===== src/rtl/uart_receiver.sv =====
// 8N1 UART receiver: start-bit qualify, mid-bit sampling, stop check, FIFO write strobe.
// Optional two-flop input synchroniser enabled by defining UART_RX_SYNC_EN.
//
// state | meaning
// IDLE  | line idle, waiting for rxd_s = 0
// START | counting to mid start bit, rejecting glitches
// DATA  | sampling 8 data bits LSB first, one per CLKS_PER_BIT cycles
// STOP  | sampling stop bit, then write / frame_err / overrun_err
module uart_receiver #(
  parameter int CLKS_PER_BIT = 1
) (
  input  logic       clk,
  input  logic       rst,
  input  logic       rxd,
  input  logic       full,
  output logic [7:0] data_out,
  output logic       fifo_wr_en,
  output logic       frame_err,
  output logic       overrun_err,
  output logic       busy
);

  localparam int TW = (CLKS_PER_BIT > 1) ? $clog2(CLKS_PER_BIT) : 1;
  localparam int H  = (CLKS_PER_BIT - 1) / 2;
  localparam logic [TW-1:0] TICK_HALF = TW'(H);
  localparam logic [TW-1:0] TICK_LAST = TW'(CLKS_PER_BIT - 1);
  localparam logic [TW-1:0] TICK_ONE  = TW'(1);

  typedef enum logic [1:0] {
    IDLE  = 2'd0,
    START = 2'd1,
    DATA  = 2'd2,
    STOP  = 2'd3
  } state_t;

  state_t        state_q, state_d;
  logic [TW-1:0] tick_q, tick_d;
  logic [2:0]    bit_q, bit_d;
  logic [7:0]    shift_q, shift_d;
  logic [7:0]    data_q, data_d;
  logic          wr_q, wr_d;
  logic          ferr_q, ferr_d;
  logic          oerr_q, oerr_d;
  logic          busy_q, busy_d;
  logic          rxd_s;

`ifdef UART_RX_SYNC_EN
  logic sync1_q, sync2_q;

  always_ff @(posedge clk) begin
    if (rst) begin
      sync1_q <= 1'b1;
      sync2_q <= 1'b1;
    end else begin
      sync1_q <= rxd;
      sync2_q <= sync1_q;
    end
  end

  assign rxd_s = sync2_q;
`else
  assign rxd_s = rxd;
`endif

  always_ff @(posedge clk) begin
    if (rst) begin
      state_q <= IDLE;
      tick_q  <= '0;
      bit_q   <= '0;
      shift_q <= '0;
      data_q  <= '0;
      wr_q    <= 1'b0;
      ferr_q  <= 1'b0;
      oerr_q  <= 1'b0;
      busy_q  <= 1'b0;
    end else begin
      state_q <= state_d;
      tick_q  <= tick_d;
      bit_q   <= bit_d;
      shift_q <= shift_d;
      data_q  <= data_d;
      wr_q    <= wr_d;
      ferr_q  <= ferr_d;
      oerr_q  <= oerr_d;
      busy_q  <= busy_d;
    end
  end

  always_comb begin
    state_d = state_q;
    tick_d  = tick_q;
    bit_d   = bit_q;
    shift_d = shift_q;
    data_d  = data_q;
    wr_d    = 1'b0;
    ferr_d  = 1'b0;
    oerr_d  = 1'b0;

    unique case (state_q)
      IDLE: begin
        if (!rxd_s) begin
          // With H = 0 the start bit centre is this very cycle.
          if (H == 0) begin
            state_d = DATA;
            tick_d  = '0;
            bit_d   = '0;
          end else begin
            state_d = START;
            tick_d  = TICK_ONE;
          end
        end
      end

      START: begin
        tick_d = tick_q + TICK_ONE;
        if (tick_q == TICK_HALF) begin
          tick_d = '0;
          if (!rxd_s) begin
            state_d = DATA;
            bit_d   = '0;
          end else begin
            state_d = IDLE;
          end
        end
      end

      DATA: begin
        tick_d = tick_q + TICK_ONE;
        if (tick_q == TICK_LAST) begin
          tick_d  = '0;
          shift_d = {rxd_s, shift_q[7:1]};
          if (bit_q == 3'd7) begin
            state_d = STOP;
          end else begin
            bit_d = bit_q + 3'd1;
          end
        end
      end

      STOP: begin
        tick_d = tick_q + TICK_ONE;
        if (tick_q == TICK_LAST) begin
          tick_d  = '0;
          state_d = IDLE;
          if (!rxd_s) begin
            ferr_d = 1'b1;
          end else if (full) begin
            oerr_d = 1'b1;
          end else begin
            wr_d   = 1'b1;
            data_d = shift_q;
          end
        end
      end

      default: state_d = IDLE;
    endcase

    busy_d = (state_d != IDLE);
  end

  assign data_out    = data_q;
  assign fifo_wr_en  = wr_q;
  assign frame_err   = ferr_q;
  assign overrun_err = oerr_q;
  assign busy        = busy_q;

endmodule


===== config.mk =====
export PLATFORM = asap7
export DESIGN_NAME = uart_receiver
export DESIGN_NICKNAME = d
export VERILOG_FILES = /design/src/rtl/uart_receiver.sv
export SDC_FILE = /design/constraint.sdc
export NUM_CORES = 1
export LEC_CHECK = 0
export ABC_AREA = 1
export BUFFER_PORTS_ARGS = -buffer_cell BUFx2_ASAP7_75t_R
export CELL_PAD_IN_SITES_DETAIL_PLACEMENT = 0
export CELL_PAD_IN_SITES_GLOBAL_PLACEMENT = 1
export CORE_MARGIN = 1
export CORE_UTILIZATION = 41
export CORNER = BC
export CTS_BUF_LIST = BUFx4_ASAP7_75t_R
export DETAILED_ROUTE_END_ITERATION = 16
export PLACE_DENSITY = 0.84
export SYNTH_ARGS = -nofsm -noshare
export SYNTH_HDL_FRONTEND = slang
export SYNTH_SLANG_ARGS = --single-unit

===== constraint.sdc =====
# times in ps, capacitances in fF
create_clock -name clk -period 255 [get_ports clk]
set_input_delay 38.25 -clock clk [delete_from_list [all_inputs] [get_ports clk]]
set_output_delay 38.25 -clock clk [all_outputs]
set_load 2 [all_outputs]

===== asap7_excerpts/config.mk =====
# Excerpt of asap7/config.mk
# The design's config.mk overrides what is set with ?=.
export DONT_USE_CELLS          = *x1p*_ASAP7* *xp*_ASAP7*
export DONT_USE_CELLS          += SDF* ICG*
export PLACE_DENSITY ?= 0.60
export MIN_ROUTING_LAYER       ?= M2
export MIN_CLK_ROUTING_LAYER   ?= M4
export MAX_ROUTING_LAYER       ?= M7

===== asap7_excerpts/tech.lef =====
# Excerpt of asap7/lef/asap7_tech_1x_201209.lef
LAYER M2
  TYPE ROUTING ;
  DIRECTION HORIZONTAL ;
  WIDTH 0.018 ;
  PITCH 0.045 0.036 ;
END M2
LAYER M3
  TYPE ROUTING ;
  DIRECTION VERTICAL ;
  PITCH 0.036 ;
  WIDTH 0.018 ;
END M3
LAYER M4
  TYPE ROUTING ;
  DIRECTION HORIZONTAL ;
  PITCH 0.048 ;
  WIDTH 0.024 ;
END M4
LAYER M5
  TYPE ROUTING ;
  DIRECTION VERTICAL ;
  PITCH 0.048 ;
  WIDTH 0.024 ;
END M5
LAYER M6
  TYPE ROUTING ;
  DIRECTION HORIZONTAL ;
  PITCH 0.064 ;
  WIDTH 0.032 ;
END M6
LAYER M7
  TYPE ROUTING ;
  DIRECTION VERTICAL ;
  PITCH 0.064 ;
  WIDTH 0.032 ;
  TYPE ROUTING ;
  DIRECTION VERTICAL ;
END M7
# Excerpt of asap7/lef/asap7sc7p5t_28_R_1x_220121a.lef
SITE asap7sc7p5t
  CLASS CORE ;
  SIZE 0.054 BY 0.270 ;
END asap7sc7p5t

===== asap7_excerpts/setRC.tcl =====
# Excerpt of asap7/setRC.tcl
# kohm/um and fF/um, for estimates until the routed wires are extracted.
set_layer_rc -layer M2 -resistance 4.62311E-02 -capacitance 1.84542E-01
set_layer_rc -layer M3 -resistance 3.63251E-02 -capacitance 1.53955E-01
set_layer_rc -layer M4 -resistance 2.03083E-02 -capacitance 1.89434E-01
set_layer_rc -layer M5 -resistance 1.93005E-02 -capacitance 1.71593E-01
set_layer_rc -layer M6 -resistance 1.18619E-02 -capacitance 1.76146E-01
set_layer_rc -layer M7 -resistance 1.25311E-02 -capacitance 1.47030E-01
set_wire_rc -signal -resistance 3.23151E-02 -capacitance 1.73323E-01
set_wire_rc -clock -resistance 5.13971E-02 -capacitance 1.44549E-01

===== asap7_excerpts/cells.lib =====
/* An excerpt, not the whole library; the values are those that the flow read. It holds, for a
   selection of cell families, the type with the most instances after synthesis of run 1. It also
   covers part of the worst setup path after layout of run 1. Some of that path's arcs have their
   delay table, in full. Further tables are examples, with their first few index points only. All
   files have the units and conditions of the first. Other cells, attributes and tables are omitted.
   */
/* asap7/lib/NLDM/asap7sc7p5t_AO_RVT_FF_nldm_211120.lib.gz */
library (asap7sc7p5t_AO_RVT_FF_nldm_211120) {
  delay_model : table_lookup;
  capacitive_load_unit (1,ff);
  leakage_power_unit : "1pW";
  time_unit : "1ps";
  voltage_unit : "1V";
  nom_temperature : 0;
  nom_voltage : 0.77;
  operating_conditions (PVT_0P77V_0C) {
    process : 1;
    temperature : 0;
    voltage : 0.77;
  }
  power_lut_template (power_template_7x7_x1) {
    variable_1 : input_transition_time;
    variable_2 : total_output_net_capacitance;
  }
  cell (AOI21x1_ASAP7_75t_R) {
    area : 0.11664;
    leakage_power () {
      value : 80.7926;
    }
    pin (Y) {
      direction : output;
      function : "(!A1 * !B) + (!A2 * !B)";
      internal_power () {
        related_pin : "B";
        when : "(!A1 * !A2)";
        rise_power (power_template_7x7_x1) {
          index_1 ("5, 10, 20");
          index_2 ("0.36, 0.72");
          values ( \
            "0.3248, 0.329582", \
            "0.319334, 0.321987", \
            "0.323579, 0.324528" \
          );
        }
      }
    }
    pin (A1) {
      direction : input;
      capacitance : 1.23979;
      rise_capacitance : 1.22328;
      fall_capacitance : 1.23979;
    }
    pin (A2) {
      direction : input;
      capacitance : 1.08977;
      rise_capacitance : 1.08884;
      fall_capacitance : 1.08977;
    }
    pin (B) {
      direction : input;
      capacitance : 1.24162;
      rise_capacitance : 1.24162;
      fall_capacitance : 1.23913;
    }
  }
}
/* asap7/lib/NLDM/asap7sc7p5t_INVBUF_RVT_FF_nldm_220122.lib.gz */
library (asap7sc7p5t_INVBUF_RVT_FF_nldm_211120) {
  lu_table_template (delay_template_7x7_x1) {
    variable_1 : input_net_transition;
    variable_2 : total_output_net_capacitance;
  }
  cell (INVx1_ASAP7_75t_R) {
    area : 0.04374;
    leakage_power () {
      value : 32.6162;
    }
    pin (Y) {
      direction : output;
      function : "!A";
    }
    pin (A) {
      direction : input;
      capacitance : 0.683716;
      rise_capacitance : 0.683678;
      fall_capacitance : 0.683716;
    }
  }
  cell (INVx4_ASAP7_75t_R) {
    area : 0.08748;
    pin (Y) {
      direction : output;
      function : "!A";
      timing () {
        related_pin : "A";
        timing_sense : negative_unate;
        timing_type : combinational;
        cell_rise (delay_template_7x7_x1) {
          index_1 ("5, 10, 20, 40, 80, 160, 320");
          index_2 ("2.88, 5.76, 11.52, 23.04, 46.08, 92.16, 184.32");
          values ( \
            "4.96715, 6.92982, 10.8259, 18.5034, 33.8293, 64.4853, 125.813", \
            "6.37304, 8.66203, 12.5825, 20.2706, 35.6585, 66.3182, 127.541", \
            "8.36715, 11.3592, 15.9754, 23.7326, 39.1023, 69.7476, 131.038", \
            "11.0882, 15.041, 21.2557, 30.6438, 46.227, 76.6859, 138.175", \
            "14.8616, 20.26, 28.5078, 41.0482, 59.808, 90.3756, 151.454", \
            "20.4777, 27.5281, 38.6794, 55.2706, 80.6182, 118.057, 180.04", \
            "28.8855, 38.342, 52.9133, 75.3849, 109.397, 159.118, 234.231" \
          );
        }
      }
    }
    pin (A) {
      direction : input;
      capacitance : 2.5933;
      rise_capacitance : 2.5933;
      fall_capacitance : 2.58961;
    }
  }
}
/* asap7/lib/NLDM/asap7sc7p5t_SIMPLE_RVT_FF_nldm_211120.lib.gz */
library (asap7sc7p5t_SIMPLE_RVT_FF_nldm_250407) {
  cell (AND3x1_ASAP7_75t_R) {
    area : 0.08748;
    cell_leakage_power : 64.4823;
    leakage_power () {
      value : 64.4823;
    }
    pin (Y) {
      direction : output;
      function : "(A * B * C)";
    }
    pin (A) {
      direction : input;
      capacitance : 0.653322;
      rise_capacitance : 0.652422;
      fall_capacitance : 0.653322;
    }
    pin (B) {
      direction : input;
      capacitance : 0.612447;
      rise_capacitance : 0.612447;
      fall_capacitance : 0.601276;
    }
    pin (C) {
      direction : input;
      capacitance : 0.645417;
      rise_capacitance : 0.645417;
      fall_capacitance : 0.633478;
    }
  }
}
/* asap7/lib/NLDM/asap7sc7p5t_SEQ_RVT_FF_nldm_220123.lib */
library (asap7sc7p5t_SEQ_RVT_FF_nldm_220123) {
  lu_table_template (delay_template_7x7) {
    variable_1 : input_net_transition;
    variable_2 : total_output_net_capacitance;
  }
  power_lut_template (passive_power_template_7x1) {
    variable_1 : input_transition_time;
  }
  cell (DFFHQNx1_ASAP7_75t_R) {
    area : 0.2916;
    leakage_power () {
      value : 150.698;
    }
    pin (QN) {
      direction : output;
      function : "IQN";
      timing () {
        related_pin : "CLK";
        timing_sense : non_unate;
        timing_type : rising_edge;
        cell_fall (delay_template_7x7) {
          index_1 ("5, 10, 20, 40, 80, 160, 320");
          index_2 ("0.72, 1.44, 2.88, 5.76, 11.52, 23.04, 46.08");
          values ( \
            "32.221, 35.789, 41.5655, 50.4255, 65.2031, 92.4605, 145.878", \
            "33.746, 37.3171, 43.095, 51.954, 66.7169, 93.9906, 147.409", \
            "36.461, 40.0331, 45.8049, 54.6668, 69.46, 96.7046, 150.123", \
            "40.3932, 43.9543, 49.7248, 58.5865, 73.3693, 100.627, 154.045", \
            "45.564, 49.1282, 54.8955, 63.7651, 78.5317, 105.809, 159.231", \
            "52.3004, 55.8437, 61.6145, 70.4879, 85.2735, 112.537, 165.966", \
            "60.604, 64.1543, 69.9242, 78.7897, 93.5819, 120.861, 174.31" \
          );
        }
      }
    }
    pin (CLK) {
      direction : input;
      capacitance : 0.52201;
      rise_capacitance : 0.517449;
      fall_capacitance : 0.52201;
      internal_power () {
        when : "(!D * !QN)";
        fall_power (passive_power_template_7x1) {
          index_1 ("5, 10, 20");
          values ( \
            "0.729938, 0.724046, 0.718802" \
          );
        }
      }
    }
    pin (D) {
      direction : input;
      capacitance : 0.62135;
      rise_capacitance : 0.62135;
      fall_capacitance : 0.619256;
    }
    ff (IQN,IQNN) {
      clocked_on : "CLK";
      next_state : "!D";
    }
  }
}

# Use of the excerpt's cells after synthesis of run 1

Instances and area:

| cell type        | number | area (um^2) |
|---|---|---|
| DFFHQNx1         | 24     | 6.998 |
| INVx1            | 16     | 0.700 |
| AOI21x1          | 10     | 1.166 |
| AND3x1           | 10     | 0.875 |
| INVx4            | 2      | 0.175 |
| other types (14) | 39     | 4.593 |
| total            | 101    | 14.507 |

# Worst setup path after layout of run 1, arc by arc

Loads are pin plus wire capacitance. Wire resistance can move a delay away from a plain table lookup.

Path kind: reg-to-output
Clock arrival at the launching flip-flop: 40.4 ps

Arcs:

| cell type | arc       | transitions  | input wire delay (ps) | slew at the input (ps) | fanout | load (fF) | cell delay (ps) | arrival at the output (ps) |
|---|---|---|---|---|---|---|---|---|
| DFFHQNx1  | CLK -> QN | rise -> fall | 0.0                   | 20.2                   | 2      | 3.75      | 48.5            | 88.8 |
| INVx4     | A -> Y    | fall -> rise | 0.1                   | 29.7                   | 3      | 3.08      | 9.8             | 98.7 |
| BUFx2     | A -> Y    | rise -> rise | 0.2                   | 11.9                   | 1      | 2.13      | 15.9            | 114.9 |

Arrival: 115.1 ps
Data required time: 216.8 ps
Path slack: 101.7 ps

==> results.py, run 1 <==
metrics = {
    "status": {
        "status": "complete, no violations",
    },
    "clocking": {
        "number_of_buffers_inserted_during_clock_tree_synthesis": 3,
        "numClockSinks": 24,
        "clk_transition_reported_paths_ps": 20,
        "ctsHtreeMaxLevel": 1,
        "ctsRootBufferMaster": "BUFx4",
        "cts_post_setup_buffers_inserted": 0,
        "ctsLongestPathBuffers": 2,
        "cts_repair_resize_count": 0,
        "cts_tree": "done",
        "cts-hold-fix-buffers": 0,
        "clock_latency_ps": 40,
    },
    "sta": {
        "setup_total_negative_slack_ps": 0,
        "max_slew.worst_pin.slew_ps": 69.9,
        "hold_violations": 0,
        "achievable-frequency_ghz": 6.52,
        "period_share": 0.601,
        "rsz_0062_raised_after_global_routing": "false",
        "setup_violations": 0,
        "max_slew_margin": 0.782,
        "slew_viol_final": 0,
        "post-route-min-period_ps": 153,
        "finalClockSkew_ps": 2.58,
        "worst_slack_setup_final_ps": 102,
    },
    "route": {
        "viasPerCell": 5.37,
        "routed_wirelength_um": 199,
        "ant_nets": 0,
        "routed-via-count": 848,
        "detail_route.iter0.violations": 19,
        "avgRoutedWirePerCell_um": 1.26,
        "drt_first_pass_iters": 2,
        "drcViolationCount": 0,
    },
    "logic_synthesis": {
        "synthesis.area_per_instance_um2": 0.144,
        "mappedNetlistNets": 105,
        "netlist_top_cells_area": "DFFHQNx1 48%, AOI211x1 11%, AOI21x1 8.0%, AND3x1 6.0%, INVx1 4.8%",
        "synth.cells.most_frequent": "24 x DFFHQNx1, 16 x INVx1, 10 x AND3x1, 10 x AOI21x1, 9 x AOI211x1",
        "area_leader_netlist": "DFFHQNx1",
        "ys.flop_type": "DFFHQNx1",
        "async_flop_share": 0,
        "yosysUniqueCellTypes": 19,
        "sequential_element_share_of_the_synthesized_area": 0.482,
        "syn_area_um2": 14.5,
        "netlist_instances": 101,
        "ys.warnings.count": 1,
        "synth_most_common_cell": "DFFHQNx1",
        "synth-seq-cells": 24,
        "synth_top_cell_area_share": 0.482,
    },
    "layout": {
        "diodes": 0,
        "design.final.nets": 121,
        "layout-drive-gt1-share": 0.267,
        "final.fill_count": 188,
        "finished_core_util": 0.502,
        "synthToLayoutAreaGrowth_pct": 15.4,
        "final_design_area_no_fill_um2": 16.7,
    },
    "global_route": {
        "grt_pass1_vias": 845,
        "wire_length_of_the_first_global_routing_pass_um": 336,
        "largest_net_degree_at_the_start_of_global_routing": 20,
        "global_route.overflow_total": 0,
        "groute.usage.overall": 0.0428,
    },
    "die": {
        "io_pins": 16,
        "design.die.area_um2": 63.2,
        "placeableCoreArea_um2": 33.4,
        "die_width_um": 7.95,
        "starting_density_of_the_core": 0.435,
        "rows": 21,
        "die-height_um": 7.95,
    },
    "worst_setup_path": {
        "cp_max_fo": 3,
        "data_required_time_of_the_critical_path_ps": 217,
        "worst_path_largest_cell_delay_ps": 48,
        "criticalPathCategory": "reg -> out",
        "worstPathArrival_ps": 115,
        "startpoint_type": "flop",
        "cpMaxStageDelayCell": "DFFHQNx1",
        "setup.worst_path.end_class": "primary output",
        "cp_cell_sequence": "INVx4 > BUFx2",
    },
    "worst_hold_path": {
        "hold_crit_path_type": "in -> reg",
    },
    "flow_run": {
        "number_of_violations_of_the_max_capacitance_limit": 0,
    },
    "place": {
        "dpl_cell_area_um2": 16.4,
        "post-place-ws_ps": 101,
        "io_buffer_count": 15,
        "hpwl_um": 143,
        "gp_congestion": 0.458,
    },
    "power_and_ir_drop": {
        "leakagePower_nw": 8.72,
        "power.ir.vdd_worst_mv": 7.19,
        "power-per-cell-area_mw_per_mm2": 15200,
    },
}
==> layout make-up <==
type | count | area, µm² | share of cell area
clock inverter | 1 | 0.0583 | 0.00348
sequential | 24 | 7.00 | 0.418
multi-input combinational | 53 | 6.05 | 0.361
inverter | 20 | 1.01 | 0.0601
clock buffer | 3 | 0.306 | 0.0183
tap | 42 | 1.22 | 0.0732
timing repair buffer | 15 | 1.09 | 0.0653
==> kinds of logic (layout without fill, tap and decap cells) <==
| kind of cell | count (synthesis) | in the layout | synth area share |
|---|---|---|---|
| buffers and inverters | 24 | 39 | 0.101 |
| AO/OA/AOI/OAI | 30 | 30 | 0.259 |
| AND/OR/NAND/NOR | 22 | 22 | 0.147 |
| XOR/XNOR | 1 | 1 | 0.0111 |
| flip-flops | 24 | 24 | 0.482 |
==> per-layer routing <==
layer	wire, µm	track usage
M2	77	0.0847
M5	13	0.0262
M7	0	0
M6	0	0
M3	96	0.0846
M4	12	0.0150
==> registers in the layout, summed over array words and instances, names as in the netlist <==
| name | flops |
|---|---|
| overrun_err | 1 |
| frame_err | 1 |
| bit_q | 3 |
| fifo_wr_en | 1 |
| state_q | 1 |
| shift_q | 8 |
| data_out | 8 |
| busy | 1 |
==> stage by stage <==
stage               hold slack (ps)  std cells  power (mW)
floorplan                      34.8        101       0.184
global placement               36.1        154       0.186
detailed placement             37.2        154       0.187
CTS                            13.2        158       0.256
global route                   13.2        158       0.260
finish                         12.8        158       0.255
==> critical path: cells and delay by family (launching register included) <==
family | cells | cell delay (ps)
buf+inv | 2 | 26
flops | 1 | 48
==> report_power, final <==
group / internal (mW) / switching [mW]
logic: 0.0108 / 0.0158
registers: 0.148 / 0.00573
clock network: 0.0298 / 0.0440
total: 0.189 / 0.0655
==> layout by cell type (no fill, tap or decap) <==
cell type and instances:
NOR2x1 3, INVx1 16, OA21x2 4, XOR2x2 1, INVx2 2, AOI21x1 10, DFFHQNx1 24, INVx4 2
AND3x1 10, BUFx4 3, BUFx2 15, AND4x1 2, INVx3 1, NAND2x1 4, AOI211x1 9, NOR2x2 1
AND2x4 2, AO21x1 7
==> path summary, 6_finish.rpt <==
kind	startpoint	end	slack, ps	depth (start not counted)
max reg2reg	busy	data_out[4]	111	4
min	full	overrun_err	13	2
max	busy	busy	102	2
min reg2reg	shift_q[0]	shift_q[0]	37	1
(Power assumes the default switching activity.)
==> inputs of run 2 (changes only) <==
Settings changed: ABC_AREA 1 to 0, PLACE_DENSITY 0.84 to 0.87.
Clock period 255 ps to 136 ps, I/O delays scaled along.
==> run 2 against run 1 <==
  * The flow now finishes with violations (setup timing)
  * Global-route usage grew 0.77 points
  * Core utilization grew 1.6 points
  * Via count grew 7.8%
  * Routed wire length grew 17%
  * Synthesized cell count grew 5.9%
  * Area after synthesis grew 0.61%
  * Critical endpoint unchanged
  * Largest cell class unchanged
  * Largest power group unchanged
==> results.py, run 2 <==
metrics = {
    "sta": {
        "worst_slack_setup_final_ps": -5.90,
        "finalClockSkew_ps": 2.05,
        "rsz_0062_raised_after_global_routing": "true",
        "setup_total_negative_slack_ps": -26.5,
        "max_slew_margin": 0.760,
        "hold_violations": 0,
        "slew_viol_final": 0,
        "achievable-frequency_ghz": 7.05,
        "period_share": 1.04,
        "setup_violations": 9,
        "worst_hold_slack_ps": 1.64,
        "max_slew.worst_pin.slew_ps": 76.7,
        "post-route-min-period_ps": 142,
    },
    "place": {
        "hpwl_um": 164,
        "io_buffer_count": 15,
        "placed_cells_incl_taps": 163,
        "gp_congestion": 0.459,
    },
    "worst_setup_path": {
        "path_delay_family": "flip-flops",
        "cp_max_fo": 3,
        "criticalPathCategory": "reg -> out",
        "critical_path.reg2reg.startpoint": "busy",
        "reg2regPathDepth": 5,
        "data_required_time_of_the_critical_path_ps": 116,
        "critical_path_cell_count": 3,
        "setup.worst_path.end_class": "primary output",
        "worst_path_largest_cell_delay_ps": 49,
        "cell_repeated_most_along_the_worst_path": "BUFx6f",
        "critical_path.reg2reg.endpoint": "data_out[3]",
        "worstPathArrival_ps": 122,
        "rrSetupSlack_ps": -4,
        "cpMaxStageDelayCell": "DFFHQNx2",
        "startpoint_type": "flop",
        "cp_cell_sequence": "INVx4 > BUFx6f > BUFx6f",
        "worst-path-buf-inv": 3,
    },
    "die": {
        "design.die.area_um2": 63.5,
        "die_width_um": 7.97,
        "die-height_um": 7.97,
        "placeableCoreArea_um2": 33.7,
        "rows": 21,
        "io_pins": 16,
        "starting_density_of_the_core": 0.433,
    },
    "logic_synthesis": {
        "synth_compound_gate_area_share": 0.190,
        "syn_area_um2": 14.6,
        "netlist_instances": 107,
        "async_flop_share": 0,
        "largest_family_of_logic_cells_by_synthesized_area": "simple AND/OR/NAND/NOR gates",
        "synth_simple_gate_area_frac": 0.204,
        "synth_top_cell_area_share": 0.480,
        "synthesis.area_per_instance_um2": 0.136,
        "mappedNetlistNets": 111,
        "synth-seq-cells": 24,
        "synth-adder-area-share": 0,
        "area_leader_netlist": "DFFHQNx1",
        "ys.warnings.count": 1,
        "synth-xor-area-share": 0,
        "synth.cells.most_frequent": "24 x DFFHQNx1, 22 x INVx1, 18 x NAND2x1, 16 x OA211x2, 3 x OR4x1",
        "netlist_top_cells_area": "DFFHQNx1 48%, OA211x2 13%, NAND2x1 11%, INVx1 6.6%, AOI211x1 2.4%",
        "synth_most_common_cell": "DFFHQNx1",
        "ys.flop_type": "DFFHQNx1",
        "sequential_element_share_of_the_synthesized_area": 0.480,
        "yosysUniqueCellTypes": 23,
    },
    "clocking": {
        "ctsHtreeMaxLevel": 1,
        "number_of_buffers_inserted_during_clock_tree_synthesis": 3,
        "ctsLongestPathBuffers": 2,
        "cts_tree": "done",
        "numClockSinks": 24,
        "clk_transition_reported_paths_ps": 18,
        "clock_latency_ps": 39,
        "ctsRootBufferMaster": "BUFx4",
    },
    "route": {
        "routed-via-count": 914,
        "routed_wirelength_um": 233,
        "detail_route.iter0.violations": 35,
        "viasPerCell": 5.35,
        "m4RoutedLength_um": 10,
        "ant_nets": 0,
        "drt_first_pass_iters": 3,
        "avgRoutedWirePerCell_um": 1.36,
        "routed-wl-m3_um": 110,
        "wl_m2_um": 95,
        "drcViolationCount": 0,
    },
    "power_and_ir_drop": {
        "leakagePower_nw": 11.0,
        "power.ir.vdd_worst_mv": 6.94,
        "final_total_pwr_uw": 476,
        "power-per-cell-area_mw_per_mm2": 27300,
    },
    "worst_hold_path": {
        "min_to": "frame_err",
        "worst_hold_path_stage_count": 3,
        "hold_crit_path_type": "in -> reg",
        "hold_path.startpoint": "rxd",
    },
    "status": {
        "failed_checks": "setup timing",
        "status": "complete, but fails checks",
    },
    "layout": {
        "stdcell_count": 171,
        "layout-drive-gt1-share": 0.426,
        "diodes": 0,
        "layout_common_cells": "22 x INVx1, 22 x DFFHQNx1, 18 x NAND2x1",
        "design.final.nets": 135,
        "synthToLayoutAreaGrowth_pct": 19.4,
    },
    "global_route": {
        "groute.usage.overall": 0.0504,
        "wire_length_of_the_first_global_routing_pass_um": 378,
        "grt_pass1_vias": 873,
        "largest_net_degree_at_the_start_of_global_routing": 20,
        "global_route.overflow_total": 0,
    },
    "flow_run": {
        "number_of_violations_of_the_max_capacitance_limit": 0,
    },
}
## run 2: timing repair
item | 4_1_cts | 5_1_grt
setup buffers | 1 | 0
pin swaps | 1 | 1
endpoints found under the setup margin | 12 | 12
gates resized for setup | 6 | 0
cloned | 1 | 0
endpoints found under the hold margin | 2 | 0
hold buffers | 3 | 0
## run 2: logic make-up (layout without fill, tap and decap cells)
family                 after synthesis  after routing
AO/OA/AOI/OAI                       23             23
AND/OR/NAND/NOR                     31             32
buffers and inverters               29             50
flip-flops                          24             24
## run 2: per-stage QoR
stage | area [µm²] | setup WS (ps) | util
after floorplan | 14.6 | -3.08 | -
after global placement | 16.5 | -4.09 | 0.491
after detailed placement | 16.5 | -6.48 | 0.491
after CTS | 17.4 | -5.99 | 0.517
after global routing | 17.4 | -9.32 | 0.517
final | 17.4 | -5.90 | 0.517
## run 2: power breakdown
group / internal [mW] / switching (mW) / leakage, nW / total (mW)
clock: 0.0536 / 0.0765 / 0.228 / 0.130
sequential: 0.279 / 0.0100 / 4.01 / 0.289
combinational: 0.0282 / 0.0293 / 6.79 / 0.0575
## run 2: worst max-delay path by stage
| stage | from | to | slack [ps] |
|---|---|---|---|
| floorplan | busy | data_out[5] | -3 |
| global placement | state_q[0] | data_out[5] | -4 |
| detailed placement | state_q[0] | data_out[3] | -6 |
| CTS | busy | busy | -6 |
| global route | busy | busy | -9 |
| finish | busy | busy | -6 |
## run 2: layout make-up
| cell class | count | area (µm²) |
|---|---|---|
| Sequential cell | 24 | 7.03 |
| Fill cell | 167 | 16.3 |
| Timing Repair Buffer | 24 | 1.97 |
| Multi-Input combinational cell | 55 | 5.85 |
| Inverter | 23 | 1.05 |
| Tap cell | 42 | 1.22 |
| Clock buffer | 3 | 0.306 |
## run 2: tightest hold or removal path, cell delays in order
cell   delay (ps)
BUFx2          15
OR4x1          13
INVx1           5
## run 2: per-layer routing
metal,part of all wire,global-route usage
M4,0.043,0.0109
M6,0,0
M3,0.47,0.0966
M5,0.069,0.0431
M7,0,0
M2,0.41,0.0994
==> inputs of run 3 (changes only) <==
Settings changed: TNS_END_PERCENT from default to 30.
==> run 3 against run 2 <==
  * Via count grew 5.0%
  * Final area increased by 1.6%
  * Die area unchanged
  * Register-to-register slack barely moved
  * Largest cell class unchanged
  * Combinational power rose by 5.0%
  * Core utilization is 0.82 points higher
  * Critical path depth unchanged
  * Sequential power about the same
  * The run still ends with setup timing unresolved
  * Flip-flop and latch count unchanged
  * Setup slack lost 0.73 ps
  * Clock-buffer cell count unchanged
==> results.py, run 3 (synthesis results as in run 2) <==
metrics = {
    "status": {
        "status": "complete, but fails checks",
        "failed_checks": "setup timing",
    },
    "die": {
        "rows": 21,
        "die-height_um": 7.97,
        "io_pins": 16,
        "design.die.area_um2": 63.5,
        "die_width_um": 7.97,
        "starting_density_of_the_core": 0.433,
        "placeableCoreArea_um2": 33.7,
    },
    "global_route": {
        "grt_busiest_layer": "M2",
        "gr-usage-m4": 0.0143,
        "grt.m2_usage": 0.102,
        "grt_pass1_vias": 906,
        "global_route.overflow_total": 0,
        "wire_length_of_the_first_global_routing_pass_um": 380,
        "groute.usage.overall": 0.0484,
        "gr-usage-m3": 0.0955,
        "largest_net_degree_at_the_start_of_global_routing": 20,
    },
    "worst_setup_path": {
        "cell_repeated_most_along_the_worst_path": "BUFx6f",
        "critical_path.endpoint": "busy",
        "startpoint_type": "flop",
        "rrSetupSlack_ps": -4,
        "cp_max_fo": 3,
        "data_required_time_of_the_critical_path_ps": 116,
        "worst_path_largest_cell_delay_ps": 50,
        "cpMaxStageDelayCell": "DFFHQNx2",
        "criticalPathCategory": "reg -> out",
        "critical_path.reg2reg.startpoint": "busy",
        "reg2regPathDepth": 5,
        "critical_path.reg2reg.endpoint": "data_out[4]",
        "worstPathArrival_ps": 122,
        "critical_path.startpoint": "busy",
        "cp_cell_sequence": "INVx4 > BUFx6f > BUFx6f",
        "setup.worst_path.end_class": "primary output",
    },
    "sta": {
        "period_share": 1.05,
        "max_slew_margin": 0.762,
        "rsz_0062_raised_after_global_routing": "true",
        "worst_hold_slack_ps": 11.0,
        "worst_slack_setup_final_ps": -6.63,
        "achievable-frequency_ghz": 7.01,
        "finalClockSkew_ps": 1.52,
        "max_slew.worst_pin.slew_ps": 76.0,
        "post-route-min-period_ps": 143,
        "setup_violations": 9,
        "hold_violations": 0,
        "slew_viol_final": 0,
    },
    "power_and_ir_drop": {
        "power-per-cell-area_mw_per_mm2": 27400,
        "leakagePower_nw": 11.3,
        "netSwitchingFraction": 0.249,
        "switching_power_summed_over_all_nets_uw": 121,
        "power.clock.fraction": 0.281,
        "power.ir.vdd_worst_mv": 6.78,
        "p_seq_frac": 0.595,
        "power.combinational.fraction": 0.125,
        "cellInternalPower_uw": 364,
    },
    "route": {
        "routed-via-count": 960,
        "viasPerCell": 5.52,
        "avgRoutedWirePerCell_um": 1.30,
        "detail_route.iter0.violations": 23,
        "drcViolationCount": 0,
        "routed_wirelength_um": 226,
        "ant_nets": 0,
        "drt_first_pass_iters": 3,
    },
    "place": {
        "io_buffer_count": 15,
        "hpwl_um": 160,
        "gp_congestion": 0.460,
    },
    "worst_hold_path": {
        "hold_crit_path_type": "in -> reg",
    },
    "layout": {
        "layout-drive-gt1-share": 0.447,
        "finished_core_util": 0.526,
        "layout_common_cells": "22 x INVx1, 22 x DFFHQNx1, 18 x BUFx2",
        "synthToLayoutAreaGrowth_pct": 21.3,
        "design.final.nets": 137,
        "diodes": 0,
        "final.fill_count": 173,
    },
    "clocking": {
        "clock_latency_ps": 39,
        "numClockSinks": 24,
        "ctsHtreeMaxLevel": 1,
        "ctsLongestPathBuffers": 2,
        "cts_tree": "done",
        "ctsRootBufferMaster": "BUFx4",
        "clk_transition_reported_paths_ps": 19,
        "number_of_buffers_inserted_during_clock_tree_synthesis": 3,
    },
    "flow_run": {
        "number_of_violations_of_the_max_capacitance_limit": 0,
    },
}
## run 3: changes by cell type in the layout (fill, tap and decap cells not counted), sizes merged
cell / delta
BUF: +2
INV: +1
## run 3: what timing repair did
item / 4_1_cts / 5_1_grt
gates cloned: 0 / 1
pin swaps: 0 / 0
hold endpoints to repair: 3 / 0
endpoints found under the setup margin: 15 / 11
hold buffers: 4 / 0
resized for setup: 7 / 0
setup buffers: 2 / 0
## run 3: how the worst min path moves through the flow
stage	from	end	slack, ps	cells after the start
global route	rst	bit_q[1]	11	4
floorplan	rst	bit_q[1]	15	1
global placement	full	overrun_err	38	2
CTS	rst	bit_q[1]	11	4
detailed placement	full	overrun_err	38	2
finish	rst	bit_q[1]	11	4
## run 3: power by group through the flow
stage / registers, mW / clock network [mW] / logic, mW
finish: 0.288 / 0.136 / 0.0604
floorplan: 0.297 / 0 / 0.0432
CTS: 0.288 / 0.138 / 0.0600
global placement: 0.299 / 0 / 0.0499
global route: 0.289 / 0.144 / 0.0634
detailed placement: 0.299 / 0 / 0.0507
## run 3: final cells by class
class | instances | area [µm²] | share of cell area
clock inverter | 1 | 0.0583 | 0.00329
inverter | 23 | 1.05 | 0.0593
sequential | 24 | 7.03 | 0.397
tap | 42 | 1.22 | 0.0692
multi-input combinational | 55 | 5.90 | 0.334
timing repair buffer | 26 | 2.13 | 0.120
clock buffer | 3 | 0.306 | 0.0173
## run 3: critical path: cells and delay by family, from the launching register on
kind	cells	cell delay, ps
buffers and inverters	3	32
flip-flops	1	50
## run 3: metrics by stage
stage / std cells / total power [mW] / cell area [µm²] / setup slack [ps] / TNS [ps]
4_1_cts: 173 / 0.486 / 17.6 / -7.07 / -46.1
3_5_place_dp: 163 / 0.350 / 16.5 / -7.92 / -75.3
2_1_floorplan: 107 / 0.340 / 14.6 / -3.08 / -10.2
3_3_place_gp: 163 / 0.349 / 16.5 / -6.03 / -52.6
6_report: 174 / 0.485 / 17.7 / -6.63 / -32.4
5_1_grt: 174 / 0.496 / 17.7 / -9.77 / -63.1
## run 3: routing by layer
metal  wire [µm]  part of all wire
M2            89              0.39
M3           110              0.49
M4            15             0.066
M5            10             0.044
M6             0                 0
M7             0                 0
